==> config.mk <==
export PLATFORM = asap7
export DESIGN_NAME = lfsr_gen
export DESIGN_NICKNAME = d
export VERILOG_FILES = /design/src/rtl/lfsr_gen.sv
export SDC_FILE = /design/constraint.sdc
export NUM_CORES = 1
export LEC_CHECK = 0
export ABC_CLOCK_PERIOD_IN_PS = 470
export BUFFER_PORTS_ARGS = -buffer_cell BUFx2_ASAP7_75t_R
export CAP_MARGIN = 20
export CORE_MARGIN = 0.75
export CORE_UTILIZATION = 56
export CORNER = WC
export CTS_CLUSTER_SIZE = 24
export DETAILED_ROUTE_END_ITERATION = 10
export PLACE_DENSITY = 0.85
export SYNTH_ARGS = -nofsm -noshare
export SYNTH_HDL_FRONTEND = slang
export SYNTH_SLANG_ARGS = --single-unit
==> constraint.sdc <==
# times in ps, capacitances in fF
create_clock -name clk -period 470 [get_ports clk]
set_clock_uncertainty 20 [all_clocks]
set_input_delay 23.5 -clock clk [delete_from_list [all_inputs] [get_ports clk]]
set_output_delay 23.5 -clock clk [all_outputs]
set_load 2 [all_outputs]
==> src/rtl/lfsr_gen.sv <==
// Galois LFSR generator with seed load, all-zero lockup protection
// and measurement of the period of the last completed cycle.
module lfsr_gen #(
    parameter int               WIDTH = 5,
    parameter logic [WIDTH-1:0] TAPS  = WIDTH'(5'b00101),
    parameter logic [WIDTH-1:0] SEED  = '1
) (
    input  logic             clk,
    input  logic             rst_b,
    input  logic             en,
    input  logic             load,
    input  logic [WIDTH-1:0] seed_in,
    output logic [WIDTH-1:0] q,
    output logic             bit_out,
    output logic             wrap,
    output logic [WIDTH-1:0] period,
    output logic             lockup
);

    logic [WIDTH-1:0] ref_state;
    logic [WIDTH-1:0] step_cnt;

    logic [WIDTH-1:0] step_val;
    logic [WIDTH-1:0] cnt_inc;
    logic             hit_ref;
    logic             seed_zero;

    // One Galois step, and whether it lands back on the reference state
    always_comb begin
        step_val  = {q[WIDTH-2:0], 1'b0};
        if (q[WIDTH-1]) begin
            step_val = step_val ^ TAPS;
        end
        cnt_inc   = step_cnt + 1'b1;
        hit_ref   = (step_val == ref_state);
        seed_zero = (seed_in == '0);
    end

    // State update: reset > load > step > hold; pulses default low
    always_ff @(posedge clk) begin
        if (!rst_b) begin
            q         <= SEED;
            ref_state <= SEED;
            step_cnt  <= '0;
            period    <= '0;
            wrap      <= 1'b0;
            lockup    <= 1'b0;
        end else begin
            wrap   <= 1'b0;
            lockup <= 1'b0;
            if (load) begin
                step_cnt <= '0;
                if (seed_zero) begin
                    // an all-zero state would stick forever
                    q         <= SEED;
                    ref_state <= SEED;
                    lockup    <= 1'b1;
                end else begin
                    q         <= seed_in;
                    ref_state <= seed_in;
                end
            end else if (en) begin
                q <= step_val;
                if (hit_ref) begin
                    step_cnt <= '0;
                    period   <= cnt_inc;
                    wrap     <= 1'b1;
                end else begin
                    step_cnt <= cnt_inc;
                end
            end
        end
    end

    assign bit_out = q[WIDTH-1];

endmodule

==> flow_metrics.tcl <==
set metrics [dict create \
    overflow 0 \
    m4_length_um 19 \
    netlist_area_um2 18.5 \
    wl_m2_um 110 \
    critPathCaptureType "register" \
    ioPinCount 22 \
    required_ps 501 \
    ys_types 24 \
    grt_max_degree 16 \
    drt-pass1-iter-count 2 \
    syn_inst 147 \
    ys_ff_latch 22 \
    worstPathArrival_ps 436 \
    post-cts-setup-buffers 0 \
    slew_headroom_pct 54.9 \
    multi_input_area_um2 10.1 \
    syn-mean-instance-area_um2 0.126 \
    max_stage_delay_ps 121 \
    cts-resized-gates 0 \
    cts_buffers 3 \
    vias 1320 \
    drt_iter0_markers 32 \
    fillers 156 \
    start_kind "register" \
    clock_sinks 22 \
    power_leakage_nw 262 \
    worstSkewPairLatency_ps 70 \
    tightest_slew_ps 144 \
    setup_viol 0 \
    synth_area_leaders "DFFHQNx1, AND2x2, INVx1" \
    rsz0062_at_grt "no" \
    drive_above_1_share_pct 44.1 \
    slew_violations 0 \
    diodes 0 \
    row_count 21 \
    syn2layout_area_growth_pct 17.1 \
    m3WireLength_um 155 \
    power_w 0.0000868 \
    initial_utilization_pct 57.0 \
    period_minus_slack_ps 405 \
    max_cap_violations 0 \
    vdd_drop_max_uv 3050 \
    hold_class "input port to register" \
    io_buffers 21 \
    place.gp.congestion 0.493 \
    yosysWarnings 1 \
    grt_first_pass_wirelength_um 501 \
    fmax_ghz 2.47 \
    ant_nets 0 \
    grt.total_usage_pct 7.63 \
    cts_tree "built" \
    clk_pin_slew_ps 52 \
    seq_area_frac_synth_pct 34.7 \
    core_um2 32.5 \
    synth_nets 156 \
    wirelength_um 299 \
    cts.path.max_buffers 2 \
    die_y_um 7.25 \
    dp_hpwl_um 225 \
    critPathMaxFanout 7 \
    grt_pass1_vias 1248 \
    hold_violations 0 \
    critical-path-slowest-cell "DFFHQNx1" \
    root_buffer "BUFx2" \
    wire_per_inst_um 1.37 \
    tns_ps 0 \
    worstSetupPathType "register to register" \
    ctsHoldBuffers 14 \
    h-tree-depth 1 \
    crit_family "simple AND/OR/NAND/NOR gates" \
    die_w_um 7.25 \
    synth_top_cell_by_area "DFFHQNx1" \
    drc 0 \
    critPathBufInv 0 \
    synth.top_cell.area_share_pct 34.7 \
    regArea_um2 6.42 \
    viasPerCell 6.03 \
    final.period_utilization_pct 86.1 \
    die_area_um2 52.5 \
    worstPathCellList "XNOR2x2 > AND4x1 > AND3x1 > OA211x2" \
    p_per_area_mw_per_mm2 4010 \
    fin_nets 188 \
    outcome "complete, no violations" \
]
## cells in the final DEF, fill, tap and decap left out, types with 2 or more instances in the layout
master    instances
DFFHQNx1         22
AND2x2           12
XNOR2x2           6
AO21x1           10
AND4x1            3
AND3x1            3
OAI21x1           8
NOR2x1            6
OA21x2            8
BUFx2            40
OR3x1             4
XOR2x2            6
NAND2x1           6
AND5x1            2
INVx1            23
OR4x1             6
AOI22x1           4
OA211x2           5
## per-stage QoR
stage               cells  setup slack [ps]  utilization, %  hold WS, ps  instance area [µm²]
global placement      202              79.2            62.9         49.1                 20.4
global route          219              56.5            66.7         2.52                 21.7
finish                219              65.1            66.7         4.32                 21.7
detailed placement    202              73.7            62.9         49.1                 20.4
floorplan             147              73.3               -         19.5                 18.5
CTS                   219              66.6            66.7         2.67                 21.7
## path summary, 6_finish.rpt
path / start / endpoint / slack, ps / cells past startpoint
worst max-delay path: q[4] / period[1] / 65 / 4
worst min-delay path: load / q[4] / 4 / 4
worst max register to register: q[4] / period[1] / 65 / 4
worst min register to register: ref_state[1] / ref_state[1] / 70 / 1
## flip-flops by register name, indices dropped and copies added (netlist names)
signal     count
period         5
q              5
lockup         1
ref_state      5
wrap           1
step_cnt       5
## report_power, final
group	switching (W)	internal (W)
clock network	0.0000122	0.00000519
logic	0.0000106	0.0000111
registers	0.00000213	0.0000453
## area by class of cell
cell class                 instances  area share [%]
timing repair buffer              37            12.5
inverter                          23            4.65
multi-input combinational         92            46.6
tap                               42            5.66
clock buffer                       3            1.01
sequential                        22            29.6
## cells in the mapped netlist (all sizes together)
| cell | count |
|---|---|
| OR3 | 4 |
| BUF | 10 |
| OA31 | 1 |
| DFFHQN | 22 |
| AND2 | 12 |
| OAI21 | 8 |
| AO21 | 10 |
| AO32 | 1 |
| XNOR2 | 6 |
| AOI22 | 4 |
| OR4 | 6 |
| AND5 | 2 |
| NAND2 | 6 |
| AND3 | 3 |
| OA21 | 8 |
| OA211 | 5 |
| AND4 | 3 |
| INV | 23 |
| XOR2 | 7 |
| NOR2 | 6 |
## kinds of logic after synthesis
kind of cell | count (synthesis) | synth area share [%]
buffers and inverters | 33 | 10.7
DFF | 22 | 34.7
and+or+nand+nor | 42 | 20.9
AOI/OAI and AO/OA | 37 | 22.3
xor gates and xnor gates | 13 | 11.4
## metal layers
metal,part of all wire (%),up-vias,GRT usage [%]
M1,-,546,-
M2,37,701,15.8
M3,52,56,16.0
M4,6.4,17,2.13
M5,4.7,0,3.38
M6,0,0,0
M7,0,-,0
## tightest hold or removal path, stage by stage
cell     delay [ps]
BUFx2            19
BUFx2            30
OA211x2          39
INVx1            11
No activity file was read; power rests on OpenSTA's default activity.
